$ cat src/rtl/zif_seq_pkg.sv
// Shared types and constants for the command sequencer slice.
// Holds the FSM state encoding, the queue entry layout and the
// microsecond-to-cycle conversion used when arming the settle delay.
package zif_seq_pkg;

  // Oscillator cycles per microsecond (24 MHz osc).
  localparam int unsigned CYCLES_PER_US = 24;

  // Largest delay that fits the 16-bit settle counter at 24 cycles/us;
  // anything longer is clipped to 65535 cycles.
  localparam int unsigned MAX_DELAY_US = 2730;

  localparam int DELAY_CNT_WIDTH = 16;

  // Field widths of a queued command. The queue storage is built from
  // these, so the top-level width parameters must match them.
  localparam int SEQ_CMD_W = 4;
  localparam int SEQ_ARG_W = 8;
  localparam int SEQ_DLY_W = 12;

  typedef enum logic [1:0] {
    RESYNC,
    IDLE,
    WAIT_DONE,
    DELAY
  } seq_state_t;

  typedef struct packed {
    logic [SEQ_CMD_W-1:0] cmd;
    logic [SEQ_ARG_W-1:0] arg;
    logic [SEQ_DLY_W-1:0] delay_us;
  } cmd_entry_t;

  localparam int ENTRY_W = $bits(cmd_entry_t);

  // Settle time in osc cycles, saturated to the counter range.
  function automatic logic [DELAY_CNT_WIDTH-1:0] settle_cycles(
    input logic [SEQ_DLY_W-1:0] us,
    input int unsigned          cyc_per_us
  );
    logic [31:0] prod;
    prod = 32'(us) * 32'(cyc_per_us);
    if (prod > 32'((1 << DELAY_CNT_WIDTH) - 1)) begin
      return '1;
    end
    return prod[DELAY_CNT_WIDTH-1:0];
  endfunction

endpackage

$ cat src/rtl/zif_cmd_fifo.sv
// Command queue: synchronous FIFO of packed command entries with flush.
// Latency: an entry pushed on edge k is visible at the head after edge k.
// Backpressure: pushes while full are ignored; the caller reports overflow.
// Ports: clk/rst, push/push_dat, pop, flush, head (combinational read of
// the oldest entry), full, empty, level (occupancy 0..DEPTH).
module zif_cmd_fifo #(
  parameter int DEPTH = 4,
  parameter int W     = zif_seq_pkg::ENTRY_W
) (
  input  logic                       clk,
  input  logic                       rst,
  input  logic                       push,
  input  logic [W-1:0]               push_dat,
  input  logic                       pop,
  input  logic                       flush,
  output logic [W-1:0]               head,
  output logic                       full,
  output logic                       empty,
  output logic [$clog2(DEPTH):0]     level
);

  localparam int PTR_W = $clog2(DEPTH);
  localparam logic [PTR_W-1:0] PTR_ONE  = PTR_W'(1);
  localparam logic [PTR_W:0]   CNT_ONE  = (PTR_W + 1)'(1);
  localparam logic [PTR_W:0]   CNT_FULL = (PTR_W + 1)'(DEPTH);

  logic [W-1:0]     mem [DEPTH];
  logic [PTR_W-1:0] wr_ptr;
  logic [PTR_W-1:0] rd_ptr;
  logic [PTR_W:0]   count;
  logic             do_push;
  logic             do_pop;

  assign full  = (count == CNT_FULL);
  assign empty = (count == '0);
  assign level = count;
  assign head  = mem[rd_ptr];

  // Flush wins over a same-cycle push, so the pushed entry is lost too.
  assign do_push = push & ~full & ~flush;
  assign do_pop  = pop & ~empty & ~flush;

  always_ff @(posedge clk) begin
    if (do_push) begin
      mem[wr_ptr] <= push_dat;
    end
  end

  // Pointers wrap naturally because DEPTH is a power of two.
  always_ff @(posedge clk or posedge rst) begin
    if (rst) begin
      wr_ptr <= '0;
      rd_ptr <= '0;
      count  <= '0;
    end else if (flush) begin
      wr_ptr <= '0;
      rd_ptr <= '0;
      count  <= '0;
    end else begin
      if (do_push) begin
        wr_ptr <= wr_ptr + PTR_ONE;
      end
      if (do_pop) begin
        rd_ptr <= rd_ptr + PTR_ONE;
      end
      case ({do_push, do_pop})
        2'b10:   count <= count + CNT_ONE;
        2'b01:   count <= count - CNT_ONE;
        default: count <= count;
      endcase
    end
  end

endmodule

$ cat src/rtl/zif_cmd_sequencer.sv
// Queues bottom-half commands and issues them one at a time to the worker
// over a toggle run/done handshake, then waits a programmable settle time.
// Latency: push at edge k into an empty queue with FSM idle issues at k+1.
// Backpressure: push_ready low when full; a push while full is dropped and
// sets the sticky overflow flag.
// Ports: osc/rst; push_valid/push_cmd/push_arg/push_delay_us/push_ready;
// flush, clr_ovf; cmd_nr/cmd_arg/run_flag to the worker, done_flag back;
// busy, level, overflow status.
module zif_cmd_sequencer #(
  parameter int          QUEUE_DEPTH    = 4,
  parameter int          CMD_WIDTH      = zif_seq_pkg::SEQ_CMD_W,
  parameter int          ARG_WIDTH      = zif_seq_pkg::SEQ_ARG_W,
  parameter int unsigned CYCLES_PER_US  = zif_seq_pkg::CYCLES_PER_US,
  parameter int          DELAY_US_WIDTH = zif_seq_pkg::SEQ_DLY_W
) (
  input  logic                           osc,
  input  logic                           rst,
  input  logic                           push_valid,
  input  logic [CMD_WIDTH-1:0]           push_cmd,
  input  logic [ARG_WIDTH-1:0]           push_arg,
  input  logic [DELAY_US_WIDTH-1:0]      push_delay_us,
  output logic                           push_ready,
  input  logic                           flush,
  input  logic                           clr_ovf,
  output logic [CMD_WIDTH-1:0]           cmd_nr,
  output logic [ARG_WIDTH-1:0]           cmd_arg,
  output logic                           run_flag,
  input  logic                           done_flag,
  output logic                           busy,
  output logic [$clog2(QUEUE_DEPTH):0]   level,
  output logic                           overflow
);

  import zif_seq_pkg::*;

  localparam logic [DELAY_CNT_WIDTH-1:0] CNT_ONE = DELAY_CNT_WIDTH'(1);

  seq_state_t                  state;
  seq_state_t                  state_d;
  cmd_entry_t                  push_entry;
  cmd_entry_t                  head;
  logic                        q_full;
  logic                        q_empty;
  logic                        issue;
  logic                        load_cnt;
  logic [DELAY_US_WIDTH-1:0]   dly_us;
  logic [DELAY_CNT_WIDTH-1:0]  dly_cnt;

  assign push_entry = '{cmd: push_cmd, arg: push_arg, delay_us: push_delay_us};

  zif_cmd_fifo #(
    .DEPTH (QUEUE_DEPTH),
    .W     (ENTRY_W)
  ) u_fifo (
    .clk      (osc),
    .rst      (rst),
    .push     (push_valid),
    .push_dat (push_entry),
    .pop      (issue),
    .flush    (flush),
    .head     (head),
    .full     (q_full),
    .empty    (q_empty),
    .level    (level)
  );

  // Gated by rst so the bus decoder never sees a ready queue while the
  // block is held in reset; busy likewise reads 0 during reset.
  assign push_ready = ~rst & ~q_full;
  assign busy       = ~rst & ((state != IDLE) | ~q_empty);

  // The worker's done flag arrives already in the osc domain, so the
  // handshake compares it directly: the worker is running while
  // run_flag and done_flag differ.
  always_ff @(posedge osc or posedge rst) begin
    if (rst) begin
      state <= RESYNC;
    end else begin
      state <= state_d;
    end
  end

  always_comb begin
    state_d  = state;
    issue    = 1'b0;
    load_cnt = 1'b0;
    unique case (state)
      // A worker can still be finishing a command from before reset;
      // hold off until its done flag agrees with our run flag.
      RESYNC: begin
        if (done_flag == run_flag) begin
          state_d = IDLE;
        end
      end
      IDLE: begin
        if (!q_empty && !flush) begin
          issue   = 1'b1;
          state_d = WAIT_DONE;
        end
      end
      WAIT_DONE: begin
        if (done_flag == run_flag) begin
          if (dly_us == '0) begin
            state_d = IDLE;
          end else begin
            load_cnt = 1'b1;
            state_d  = DELAY;
          end
        end
      end
      DELAY: begin
        if (dly_cnt == '0) begin
          state_d = IDLE;
        end
      end
      default: state_d = RESYNC;
    endcase
  end

  always_ff @(posedge osc or posedge rst) begin
    if (rst) begin
      cmd_nr   <= '0;
      cmd_arg  <= '0;
      run_flag <= 1'b0;
      dly_us   <= '0;
      dly_cnt  <= '0;
    end else begin
      if (issue) begin
        cmd_nr   <= head.cmd;
        cmd_arg  <= head.arg;
        dly_us   <= head.delay_us;
        run_flag <= ~run_flag;
      end
      // Loaded with N-1 so the FSM spends exactly N cycles in DELAY,
      // leaving on the edge that sees the counter at zero.
      if (load_cnt) begin
        dly_cnt <= settle_cycles(dly_us, CYCLES_PER_US) - CNT_ONE;
      end else if (state == DELAY && dly_cnt != '0) begin
        dly_cnt <= dly_cnt - CNT_ONE;
      end
    end
  end

  // Set has priority over clear; a push while full flags overflow even if
  // an entry leaves the queue on the same edge.
  always_ff @(posedge osc or posedge rst) begin
    if (rst) begin
      overflow <= 1'b0;
    end else if (push_valid && q_full) begin
      overflow <= 1'b1;
    end else if (clr_ovf) begin
      overflow <= 1'b0;
    end
  end

endmodule

$ cat config.mk
export PLATFORM = ihp-sg13g2
export DESIGN_NAME = zif_cmd_sequencer
export DESIGN_NICKNAME = d
export VERILOG_FILES = /design/src/rtl/zif_seq_pkg.sv /design/src/rtl/zif_cmd_fifo.sv /design/src/rtl/zif_cmd_sequencer.sv
export SDC_FILE = /design/constraint.sdc
export NUM_CORES = 1
export LEC_CHECK = 0
export BUFFER_PORTS_ARGS = -buffer_cell sg13g2_buf_2
export CORE_MARGIN = 25
export CORE_UTILIZATION = 25
export DETAILED_ROUTE_END_ITERATION = 16
export PLACE_DENSITY_LB_ADDON = 0.15
export SYNTH_ARGS = -nofsm -noshare
export SYNTH_HDL_FRONTEND = slang
export SYNTH_HIERARCHICAL = 1
export SYNTH_SLANG_ARGS = --single-unit
$ cat constraint.sdc
create_clock -name osc -period 3 [get_ports osc]
set_clock_uncertainty 0.1 [all_clocks]
set_input_delay 0.15 -clock osc [delete_from_list [all_inputs] [get_ports osc]]
set_output_delay 0.15 -clock osc [all_outputs]
set_load 0.02 [all_outputs]
Word level (Yosys, flattened, before mapping)
Memory sizes are Yosys's and may differ from the RTL's. A register that Yosys moved wholly into a read port is not among the register bits.
Cells that the tools add are included.
Widths: inputs -> output; s select.
{ "totals": {"regBits": 27, "mem_bits_rw": 96, "in_bits": 30, "output_inout_bits": 19, "wordCells": 84, "memories": 1} }
{ "classes": {"add_sub_neg": 6, "n_mul": 1, "magnitude_cmp": 1, "n_eq_ne": 12, "muxes": 28, "bitwise": 12, "reduce_logical": 16} }
{ "memory_table": {"columns": ["memory", "words", "word_bits", "read_ports", "rd_ports_with_merged_regs", "wr", "line", "source"], "rows": [
  ["u_fifo.mem", 4, 24, 1, 1, 1, "zif_cmd_fifo.sv:27", "logic [W-1:0] mem [DEPTH];"]
]} }
{ "ops": {"columns": ["op", "count"], "rows": [
  ["$mux 16", 5],
  ["$sub 16x1->16 const B", 2],
  ["$mux 2", 9],
  ["$gt 17x16->1 const B", 1],
  ["$logic_not 16->1", 1],
  ["$reduce_bool 16->1", 1],
  ["$mul 12x2->14 const B", 1],
  ["$logic_not 12->1", 1],
  ["$mux 1", 11],
  ["$ne 2x2->1 const B", 4],
  ["$pmux 2 s4", 1],
  ["$reduce_bool 2->1", 4],
  ["$and 1x1->1", 6],
  ["$eq 2x2->1 const B", 3],
  ["$pmux 3 s2", 1],
  ["$not 1->1", 5],
  ["$add 2x1->2 const B", 2],
  ["$eq 2x1->1 const B", 2],
  ["$reduce_and 4->1", 1],
  ["$add 3x1->3 const B", 1],
  ["$eq 3x3->1 const B", 1],
  ["$logic_and 1x1->1", 3],
  ["$logic_not 3->1", 1],
  ["$mux 3", 1],
  ["7 further kinds", 8]
]} }

Longest topological paths before layout
Gate-level depths: netlist (run 1).
{ "logic_depth": {"depth_word": 10, "mapped_depth": 10, "ltp_nobuf": 8} }

By module
Netlist (run 1), hierarchy kept.
{ "modules_own_cells": {"columns": ["module", "n_inst", "cells_each", "area_each_um2", "seq_area_each_um2"], "rows": [
  ["zif_cmd_fifo", 1, 288, 8438.8, 5045.8],
  ["zif_cmd_sequencer", 1, 291, 4796.8, 2155.5]
]} }

Worst setup path after synthesis (run 1)
No wires, ideal clock.
{ "synth_timing": {"kind": "register to register", "start": "reg dly_us[9] (read register of u_fifo.mem)", "end": "reg dly_cnt[14]", "setup_ns": 0.138, "arrival_ns": 1.534, "t_required_ns": 2.762, "slack_ns": 1.228, "path_stages_with_launch": 10, "path_buffers": 1, "synth_period_minus_slack_ns": 1.772, "path_cell_list": "dfrbpq_1 nor4_1 nand4_1 and2_1 buf_2 mux2_1 nand3_1 nor4_2 o21ai_1 a221oi_1"} }
{ "synth_via": {"elab_chain_len": 8, "elab_cells_between_ends": 13, "classes_between": "1 x add/sub; 1 x mul; 1 x order compare; 8 x mux; 2 x reduce/logical"} }
{ "synth_lines": {"columns": ["item", "line", "source"], "rows": [
  ["start, declared", "zif_cmd_sequencer.sv:46", "logic [DELAY_US_WIDTH-1:0] dly_us;"],
  ["$mul 12x2->14", "zif_seq_pkg.sv:42", "prod = 32'(us) * 32'(cyc_per_us);"],
  ["$gt 17x16->1", "zif_seq_pkg.sv:43", "if (prod > 32'((1 << DELAY_CNT_WIDTH) - 1)) begin"],
  ["$mux 1", "zif_seq_pkg.sv:43", null],
  ["$mux 1", "zif_cmd_sequencer.sv:136", "if (load_cnt) begin"],
  ["$mux 16", "zif_seq_pkg.sv:46", "return prod[DELAY_CNT_WIDTH-1:0];"],
  ["$mux 16", "zif_cmd_sequencer.sv:136", null],
  ["$sub 16x1->16", "zif_cmd_sequencer.sv:137", "dly_cnt <= settle_cycles(dly_us, CYCLES_PER_US) - CNT_ONE;"],
  ["$mux 16", "zif_cmd_sequencer.sv:136", null],
  ["end signal, assigned", "zif_cmd_sequencer.sv:137", null],
  ["end signal, assigned", "zif_cmd_sequencer.sv:139", "dly_cnt <= dly_cnt - CNT_ONE;"],
  ["end, declared", "zif_cmd_sequencer.sv:47", "logic [DELAY_CNT_WIDTH-1:0] dly_cnt;"]
]} }
Several ways; a longest one is shown, not always the timed one. The select of a mux whose other input is x is not followed.
A chain may end at the register's enable or synchronous reset.

Worst setup path after layout (run 1)
{ "layout_timing": {"start": "reg u_fifo.count[1], in the netlist u_fifo/level[1]", "end": "reg u_fifo.count[0], in the netlist u_fifo/level[0]"} }
{ "layout_via": {"elab_chain_len": 10, "elab_cells_between_ends": 17, "classes_between": "3 x eq/ne; 4 x mux; 6 x bitwise; 4 x reduce/logical"} }
{ "layout_lines": {"columns": ["item", "line", "source"], "rows": [
  ["start, declared", "zif_cmd_fifo.sv:30", "logic [PTR_W:0] count;"],
  ["start signal, assigned", "zif_cmd_fifo.sv:67", "2'b10: count <= count + CNT_ONE;"],
  ["start signal, assigned", "zif_cmd_fifo.sv:68", "2'b01: count <= count - CNT_ONE;"],
  ["start signal, assigned", "zif_cmd_fifo.sv:69", "default: count <= count;"],
  ["$logic_not 3->1 *", "zif_cmd_fifo.sv:35", "assign empty = (count == '0);"],
  ["via q_empty", "zif_cmd_sequencer.sv:43", "logic q_empty;"],
  ["$logic_not 1->1", "zif_cmd_sequencer.sv:96", "if (!q_empty && !flush) begin"],
  ["$logic_and 1x1->1", "zif_cmd_sequencer.sv:96", null],
  ["$mux 1", "zif_cmd_sequencer.sv:96", null],
  ["$mux 1", "zif_cmd_sequencer.sv:87", "unique case (state)"],
  ["$and 1x1->1 * (2 in a row)", "zif_cmd_fifo.sv:41", "assign do_pop = pop & ~empty & ~flush;"],
  ["$eq 2x1->1 or $eq 2x2->1 (tied branches)", "zif_cmd_fifo.sv:66", "case ({do_push, do_pop})"],
  ["$pmux 3 s2", "zif_cmd_fifo.sv:66", null],
  ["$mux 3", "zif_cmd_fifo.sv:55", "end else if (flush) begin"]
]} }
The timed path passes the listed nets; every way through them passes the cells marked *.

==> results of run 1 <==
## cell families (layout without fill, tap and decap cells)
group,Yosys count,count (layout)
DFF,147,147
muxes,143,143
and+or+nand+nor,139,139
AOI/OAI and AO/OA,73,73
buffers and inverters,57,205
xor gates and xnor gates,19,19
other,1,96
## cells in the final DEF, fill, tap and decap left out, types with 28 or more instances in the layout
| cell type | instances |
|---|---|
| mux2_1 | 115 |
| buf_2 | 49 |
| buf_1 | 44 |
| nor2_1 | 35 |
| tiehi | 96 |
| dfrbpq_1 | 147 |
| dlygate4sd3_1 | 28 |
| o21ai_1 | 33 |
| inv_1 | 35 |
| buf_8 | 33 |
## worst max-delay path, cell delays in order, from the launching register on
cell,delay (ps)
dfrbpq_1,210
buf_1,140
nor3_1,290
nor2_1,100
nand2_1,180
inv_1,150
buf_1,190
inv_1,100
nor2_1,60
or3_1,130
a21oi_1,90
dlygate4sd3_1,390
## worst max-delay path by stage
stage                     cells past startpoint               to       startpoint  slack, ps
after floorplan                               9      dly_cnt[14]        dly_us[9]       1230
after CTS                                    11  u_fifo/level[0]  u_fifo/level[1]        750
after global placement                        9      dly_cnt[14]        dly_us[7]        910
final                                        11  u_fifo/level[0]  u_fifo/level[1]        750
after global routing                         11  u_fifo/level[0]  u_fifo/level[1]        510
after detailed placement                      9      dly_cnt[14]        dly_us[7]        910
## power by group
group / switching [mW] / total (mW) / internal, mW
clock: 0.706 / 2.30 / 1.59
sequential: 0.277 / 3.76 / 3.49
combinational: 0.605 / 1.29 / 0.681
total: 1.59 / 7.35 / 5.76
## registers in the layout, indices dropped and copies added, names as in the netlist
| signal | cells |
|---|---|
| run_flag | 1 |
| overflow | 1 |
| cmd_nr | 4 |
| u_fifo/wr_ptr | 2 |
| dly_cnt | 16 |
| u_fifo/rd_ptr | 2 |
| u_fifo/mem | 96 |
| state | 2 |
| dly_us | 12 |
| cmd_arg | 8 |
| u_fifo/level | 3 |
## cell usage after synthesis (3+ instances only)
cell type and n:
nand3b_1 4, buf_8 5, a21o_1 8, and2_1 10, nand2_1 20, a221oi_1 9
xnor2_1 13, nand2b_1 9, mux2_1 115, or4_1 3, buf_1 15, a21oi_1 11
or3_1 3, nor2b_1 12, inv_1 22, xor2_1 6, mux2_2 4, buf_4 5
and3_1 7, o21ai_1 33, nor3_2 3, nor3_1 11, mux4_1 24, buf_2 8
dfrbpq_1 147, nor4_1 6, nor2_1 35, a22oi_1 12, nand3_1 3
## cell type report
class | instances | area, um2
Multi-Input combinational cell | 374 | 5445
Inverter | 22 | 119.8
Timing Repair Buffer | 121 | 1221
Fill cell | 3363 | 35780
Clock buffer | 49 | 1504
Clock inverter | 13 | 70.76
Tie cell | 96 | 696.7
Sequential cell | 147 | 7201
## metal layers
layer	vias up	track usage (%)	part of all wire, %
Metal1	2616	-	-
Metal2	2250	10.90	55
Metal3	66	7.138	43
Metal4	0	0.04402	1.6
Metal5	-	0	0
## through the flow
step                hold WS (ps)  worst slack (ps)  power [mW]  utilization (%)
floorplan                  171.0              1228       4.716                -
global placement           186.5             912.9       5.042            27.34
detailed placement         196.6             909.7       5.064            27.34
CTS                        35.96             752.4       7.416            31.24
global route               52.12             505.1       7.694            31.24
finish                     60.54             751.4       7.350            31.24
==> results.sh, run 1 <==
export IMPL_htreeDepth=5
export IMPL_ios=49
export IMPL_hold_depth=4
export IMPL_clk_latency_ps=370
export IMPL_yosys_area_top_type="dfrbpq_1"
export IMPL_status="complete, but fails checks"
export IMPL_fp_dieW_um=280.1
export IMPL_synthesis_area_um2=13240
export IMPL_fin_area_um2=16260
export IMPL_slew_violations=0
export IMPL_postSynthCellCount=579
export IMPL_start_kind="flip-flop"
export IMPL_finalWirelength_um=25480
export IMPL_irDropWorstVdd_mv=4.643
export IMPL_drive_gt1_share_pct=13.63
export IMPL_synth_cell_types=39
export IMPL_tap_cell_count=0
export IMPL_grt_pass1_vias=5488
export IMPL_antenna_left=0
export IMPL_num_antenna_cells=0
export IMPL_wl_metal3_um=11060
export IMPL_avgRoutedWirePerCell_um=30.99
export IMPL_numCtsBuffers=49
export IMPL_start_util_pct=25.44
export IMPL_min_period_ps=2249
export IMPL_clock_sinks=147
export IMPL_numPortBuffers=48
export IMPL_r2r_end="u_fifo/level[0]"
export IMPL_gr_total_overflow=0
export IMPL_nets=841
export IMPL_cts_root_buffer_cell="buf_8"
export IMPL_rsz0062_at_grt="no"
export IMPL_synth_area_leaders="dfrbpq_1 (54%), mux2_1 (16%), mux4_1 (6.9%)"
export IMPL_synth_flop_cell="dfrbpq_1"
export IMPL_tns_ps=0
export IMPL_maxCapViolations=0
export IMPL_synth_comb_area_leader="multiplexers"
export IMPL_drv_fanout=1
export IMPL_cts_tree="built"
export IMPL_max_clock_freq_mhz=444.7
export IMPL_via_per_inst=6.000
export IMPL_synthMuxAreaShare_pct=23.28
export IMPL_grt_max_degree=17
export IMPL_p_leak_nw=2341
export IMPL_syn_avg_cell_area_um2=22.86
export IMPL_antenna_found_initial=0
export IMPL_drtPass1Iterations=4
export IMPL_syn_to_final_growth_pct=22.84
export IMPL_finalHoldViolations=0
export IMPL_worst_pin_slew_ps=588.6
export IMPL_synth_top_area_share_pct=54.41
export IMPL_grt_use_total_pct=4.426
export IMPL_num_vias=4932
export IMPL_reg2reg_depth=11
export IMPL_fp_row_count=60
export IMPL_worstPathArrival_ps=2390
export IMPL_cts_setup_buffers=0
export IMPL_placedCellCount=732
export IMPL_drt_iter0_drc=181
export IMPL_clk_path_buf_depth=3
export IMPL_slew_headroom_pct=76.52
export IMPL_hold_path_startpoint="done_flag"
export IMPL_synth_simple_area_share_pct=10.02
export IMPL_critPathCaptureType="flip-flop"
export IMPL_gp_congestion=0.4646
export IMPL_violations="fanout limit"
export IMPL_core_area_um2=52040
export IMPL_setup_viol=0
export IMPL_synth_compound_area_share_pct=5.754
export IMPL_fin_cells=822
export IMPL_yosysSeqAreaShare_pct=54.41
export IMPL_hold_path_class="input pin to flip-flop"
export IMPL_wl_metal2_um=13990
export IMPL_cts_resized=0
export IMPL_critPathMaxFanout=8
export IMPL_ys_ff_latch=147
export IMPL_wl_metal4_um=420
export IMPL_reg2reg_slack_ps=750
export IMPL_dp_hpwl_um=18750
export IMPL_clk_transition_reported_paths_ps=30
export IMPL_die_area_um2=78450
export IMPL_reg2reg_from="u_fifo/level[1]"
export IMPL_drc=0
export IMPL_grt_pass1_wl_um=39700
export IMPL_dpl_cell_area_um2=14230
export IMPL_hold_buffers=28
export IMPL_crit_type="flip-flop to flip-flop"
export IMPL_power_density_nw_per_um2=452.1
export IMPL_synthXorXnorAreaFrac_pct=2.084
export IMPL_holdPathEnd="state[0]"
export IMPL_finalCritPeriodShare_pct=74.95
export IMPL_worstPathRequired_ps=3140
export IMPL_fp_dieH_um=280.1
export IMPL_yosysWarnings=4
Note: power is estimated with default switching activity, not from simulation.
==> run 2: changes to the inputs <==
Clock period 3 ns to 2.2 ns, I/O delays scaled along.
==> results.sh, run 2 (synthesis results as in run 1) <==
export IMPL_cp_buffers_inverters=0
export IMPL_grt_max_degree=17
export IMPL_drive_gt1_share_pct=14.82
export IMPL_cts_root_buffer_cell="buf_8"
export IMPL_drt_iter0_drc=159
export IMPL_slew_headroom_pct=84.88
export IMPL_start_util_pct=25.44
export IMPL_syn_to_final_growth_pct=23.73
export IMPL_path_common_cell="o21ai_1"
export IMPL_via_per_inst=5.971
export IMPL_clk_transition_reported_paths_ps=30
export IMPL_fillers=3367
export IMPL_power_density_nw_per_um2=612.2
export IMPL_crit_path_max_incr_delay_ps=260
export IMPL_antenna_found_initial=0
export IMPL_irDropWorstVdd_mv=5.888
export IMPL_critPathTopFamily="simple AND/OR/NAND/NOR gates"
export IMPL_final_cell_mix="dfrbpq_1 (147), mux2_1 (115), tiehi (96)"
export IMPL_avgRoutedWirePerCell_um=31.14
export IMPL_p_leak_nw=2331
export IMPL_gr_total_overflow=0
export IMPL_fp_dieW_um=280.1
export IMPL_num_vias=4956
export IMPL_path_cells="xnor2_1, and2_1, nand2_2, o21ai_1, nand3_1, nor4_2, o21ai_1, a221oi_1"
export IMPL_slew_violations=0
export IMPL_slowest_stage="nor4_2"
export IMPL_numPortBuffers=48
export IMPL_drc=0
export IMPL_gp_congestion=0.4667
export IMPL_htreeDepth=5
export IMPL_cts_tree="built"
export IMPL_maxCapViolations=0
export IMPL_worstPathRequired_ps=2340
export IMPL_startpoint="run_flag"
export IMPL_worstPathArrival_ps=2110
export IMPL_max_clock_freq_mhz=508.2
export IMPL_min_period_ps=1968
export IMPL_cts_setup_buffers=0
export IMPL_fp_row_count=60
export IMPL_tns_ps=0
export IMPL_drv_fanout=1
export IMPL_finalCritPeriodShare_pct=89.44
export IMPL_final_common_cell="dfrbpq_1"
export IMPL_clk_latency_ps=380
export IMPL_die_area_um2=78450
export IMPL_reg2reg_from="run_flag"
export IMPL_clock_sinks=147
export IMPL_ios=49
export IMPL_regMostFlops="u_fifo/mem"
export IMPL_largest_reg_flops=96
export IMPL_status="complete, but fails checks"
export IMPL_grt_pass1_wl_um=39970
export IMPL_utilization_pct=31.47
export IMPL_setup_viol=0
export IMPL_hold_path_class="input pin to flip-flop"
export IMPL_tap_cell_count=0
export IMPL_hold_path_startpoint="flush"
export IMPL_drtPass1Iterations=4
export IMPL_fp_dieH_um=280.1
export IMPL_critPathCaptureType="flip-flop"
export IMPL_nets=849
export IMPL_finalWirelength_um=25850
export IMPL_clk_path_buf_depth=3
export IMPL_antenna_left=0
export IMPL_worst_pin_slew_ps=379.0
export IMPL_critPathMaxFanout=6
export IMPL_violations="fanout limit"
export IMPL_rsz0062_at_grt="no"
export IMPL_grt_pass1_vias=5405
export IMPL_grt_use_total_pct=4.474
export IMPL_finalHoldViolations=0
export IMPL_start_kind="flip-flop"
export IMPL_reg_largest_list="u_fifo/mem x96, dly_cnt x16, dly_us x12"
export IMPL_num_antenna_cells=0
export IMPL_crit_type="flip-flop to flip-flop"
export IMPL_core_area_um2=52040
export IMPL_dp_hpwl_um=19290
export IMPL_numCtsBuffers=49
[run 2: changes by cell type in the layout (fill, tap and decap cells not counted)]
| cell | before | now |
|---|---|---|
| dlygate4sd3_1 | 28 | 30 |
| buf_4 | 0 | 4 |
| buf_2 | 49 | 56 |
| buf_1 | 44 | 39 |
[run 2: routing by layer]
metal   global-route usage, %  wire [um]  part of all wire [%]  up-vias
Metal3                  7.029      11040                    43       56
Metal1                      -          -                     -     2637
Metal4                      0        260                   1.0        0
Metal5                      0          0                     0        -
Metal2                  11.30      14550                    56     2263
[run 2: worst reg2reg max path: stages (launching register included)]
cell,delay (ps)
dfrbpq_1,210
xnor2_1,250
and2_1,200
nand2_2,120
o21ai_1,230
nand3_1,240
nor4_2,260
o21ai_1,90
a221oi_1,120
[run 2: stage by stage]
stage                     total power [mW]  worst slack [ps]  std cells  hold WS (ps)  instance area [um2]
final                                10.03             232.2        830         171.7                16380
after detailed placement             6.912             256.3        738         165.4                14310
after CTS                            10.12             233.4        830         124.0                16380
after global routing                 10.51             9.615        830         113.9                16380
after floorplan                      6.430             428.2        674         131.0                13930
after global placement               6.880             258.7        738         162.6                14310
[run 2: final timing paths]
check	endpoint	slack (ps)	depth (start not counted)
max reg2reg	dly_cnt[14]	230	8
min in group asynchronous	overflow	400	3
max in group asynchronous	dly_us[6]	1010	5
min reg2reg	run_flag	200	1
max	dly_cnt[14]	230	8
min	u_fifo/level[2]	170	3
[run 2: timing repair]
action | 4_1_cts | 5_1_grt
resized for setup | 0 | 0
setup endpoints to repair | 0 | 0
hold buffers | 30 | 0
hold endpoints to repair | 108 | 0
[run 2: cell type report]
type	instances	area (um2)	area share [%]
multi-input cells	374	5445	33.25
clock inverters	13	70.76	0.4321
inverters	22	119.8	0.7312
tie cells	96	696.7	4.254
clock buffers	49	1504	9.185
flip-flops and latches	147	7201	43.97
repair buffers	129	1339	8.176
[run 2: power breakdown]
part | internal, mW | switching [mW]
combinational | 0.935 | 0.820
sequential | 4.75 | 0.386
clock | 2.17 | 0.957
total | 7.86 | 2.16
==> run 3: changes to the inputs <==
Settings changed: CTS_BUF_LIST set to sg13g2_buf_8.
==> results.sh, run 3 (synthesis results as in run 1) <==
export IMPL_status="complete, but fails checks"
export IMPL_violations="fanout limit"
export IMPL_sequentialPowerShare_pct=54.6
export IMPL_worst_pin_slew_ps=370.7
export IMPL_die_area_um2=78450
export IMPL_core_area_um2=52040
export IMPL_drtPass1Iterations=4
export IMPL_path_common_cell="o21ai_1"
export IMPL_grt_pass1_wl_um=39950
export IMPL_cts_resized=0
export IMPL_drt_iter0_drc=155
export IMPL_p_leak_nw=2344
export IMPL_grt_use_total_pct=4.481
export IMPL_setup_viol=0
export IMPL_finalWirelength_um=25890
export IMPL_hold_path_class="input pin to async pin"
export IMPL_critPathMaxFanout=6
export IMPL_fp_dieH_um=280.1
export IMPL_start_kind="flip-flop"
export IMPL_final_common_cell="dfrbpq_1"
export IMPL_clk_path_buf_depth=3
export IMPL_fp_dieW_um=280.1
export IMPL_nets=846
export IMPL_clk_transition_reported_paths_ps=30
export IMPL_p_comb_share_pct=18.6
export IMPL_finalHoldViolations=0
export IMPL_numPortBuffers=48
export IMPL_numCtsBuffers=49
export IMPL_r2r_end="dly_cnt[14]"
export IMPL_clk_latency_ps=310
export IMPL_num_antenna_cells=0
export IMPL_fillers=3396
export IMPL_reg_largest_list="u_fifo/mem x96, dly_cnt x16, dly_us x12"
export IMPL_finalCritPeriodShare_pct=88.56
export IMPL_ios=49
export IMPL_grt_max_degree=17
export IMPL_gp_congestion=0.4667
export IMPL_hold_worst_slack_ps=78.61
export IMPL_largest_reg_flops=96
export IMPL_crit_type="flip-flop to flip-flop"
export IMPL_clkPwrFrac_pct=26.7
export IMPL_tns_ps=0
export IMPL_start_util_pct=25.44
export IMPL_cts_root_buffer_cell="buf_8"
export IMPL_drv_fanout=1
export IMPL_p_int_mw=7.330
export IMPL_syn_to_final_growth_pct=20.73
export IMPL_drive_gt1_share_pct=14.87
export IMPL_tap_cell_count=0
export IMPL_maxCapViolations=0
export IMPL_antenna_left=0
export IMPL_via_per_inst=5.961
export IMPL_clock_sinks=147
export IMPL_grt_pass1_vias=5393
export IMPL_reg2reg_from="run_flag"
export IMPL_fp_row_count=60
export IMPL_multiInputGateArea_um2=5445
export IMPL_worstPathArrival_ps=2020
export IMPL_regMostFlops="u_fifo/mem"
export IMPL_htreeDepth=5
export IMPL_utilization_pct=30.71
export IMPL_avgRoutedWirePerCell_um=31.30
export IMPL_reg2reg_slack_ps=250
export IMPL_worstPathRequired_ps=2270
export IMPL_irDropWorstVdd_mv=5.886
export IMPL_path_cells="xnor2_1, and2_1, nand2_2, o21ai_1, nand3_1, nor4_2, o21ai_1, a221oi_1"
export IMPL_critPathCaptureType="flip-flop"
export IMPL_reg2reg_depth=8
export IMPL_min_period_ps=1948
export IMPL_drc=0
export IMPL_p_switching_mw=2.078
export IMPL_dp_hpwl_um=19290
export IMPL_power_density_nw_per_um2=588.9
export IMPL_gr_total_overflow=0
export IMPL_final_cell_mix="dfrbpq_1 (147), mux2_1 (115), tiehi (96)"
export IMPL_antenna_found_initial=0
export IMPL_rsz0062_at_grt="no"
export IMPL_cts_tree="built"
export IMPL_slowest_stage="nor4_2"
export IMPL_crit_path_max_incr_delay_ps=260
export IMPL_regArea_um2=7201
export IMPL_num_vias=4930
export IMPL_slew_violations=0
export IMPL_slew_headroom_pct=85.21
export IMPL_switching_share_pct=22.08
export IMPL_max_clock_freq_mhz=513.3
-- run 3: worst max-delay path by stage --
stage | start | endpoint | slack, ps
after CTS | run_flag | dly_cnt[14] | 230
after global routing | run_flag | dly_cnt[14] | 10
after global placement | run_flag | dly_cnt[14] | 260
after detailed placement | run_flag | dly_cnt[14] | 260
final | run_flag | dly_cnt[14] | 250
after floorplan | dly_us[9] | dly_cnt[14] | 430
-- run 3: layout make-up --
cell class,instances,area share [%]
Timing Repair Buffer,126,8.073
Inverter,22,0.7494
Multi-Input combinational cell,374,34.08
Clock buffer,49,7.233
Clock inverter,13,0.4428
Sequential cell,147,45.07
Tie cell,96,4.360
-- run 3: worst max-delay path: cells and delay by family (launching register included) --
kind             cells  cell delay, ps
XOR/XNOR             1             240
AO/OA/AOI/OAI        3             440
flip-flops           1             210
AND/OR/NAND/NOR      4             810
-- run 3: layer usage --
layer / track usage [%] / wire, um / vias up
Metal2: 11.27 / 14730 / 2264
Metal5: 0 / 0 / -
Metal1: - / - / 2632
Metal4: 0 / 144 / 0
Metal3: 7.077 / 11010 / 34
-- run 3: what timing repair did --
item	4_1_cts	5_1_grt
setup buffers	0	0
endpoints found under the hold margin	100	0
hold buffers	27	0
-- run 3: power groups by stage --
stage	clock network, mW	logic, mW	registers, mW
after global routing	2.70	1.95	5.23
after floorplan	0	1.34	5.09
after CTS	2.56	1.78	5.15
final	2.52	1.75	5.14
after global placement	0	1.74	5.14
after detailed placement	0	1.74	5.17
-- run 3: metrics by stage --
stage	std cells	area [um2]	setup WS, ps	power, mW
after floorplan	674	13930	428.2	6.430
after global placement	738	14310	258.7	6.880
after detailed placement	738	14310	256.3	6.912
after CTS	827	15980	234.8	9.493
after global routing	827	15980	10.45	9.887
final	827	15980	251.6	9.411
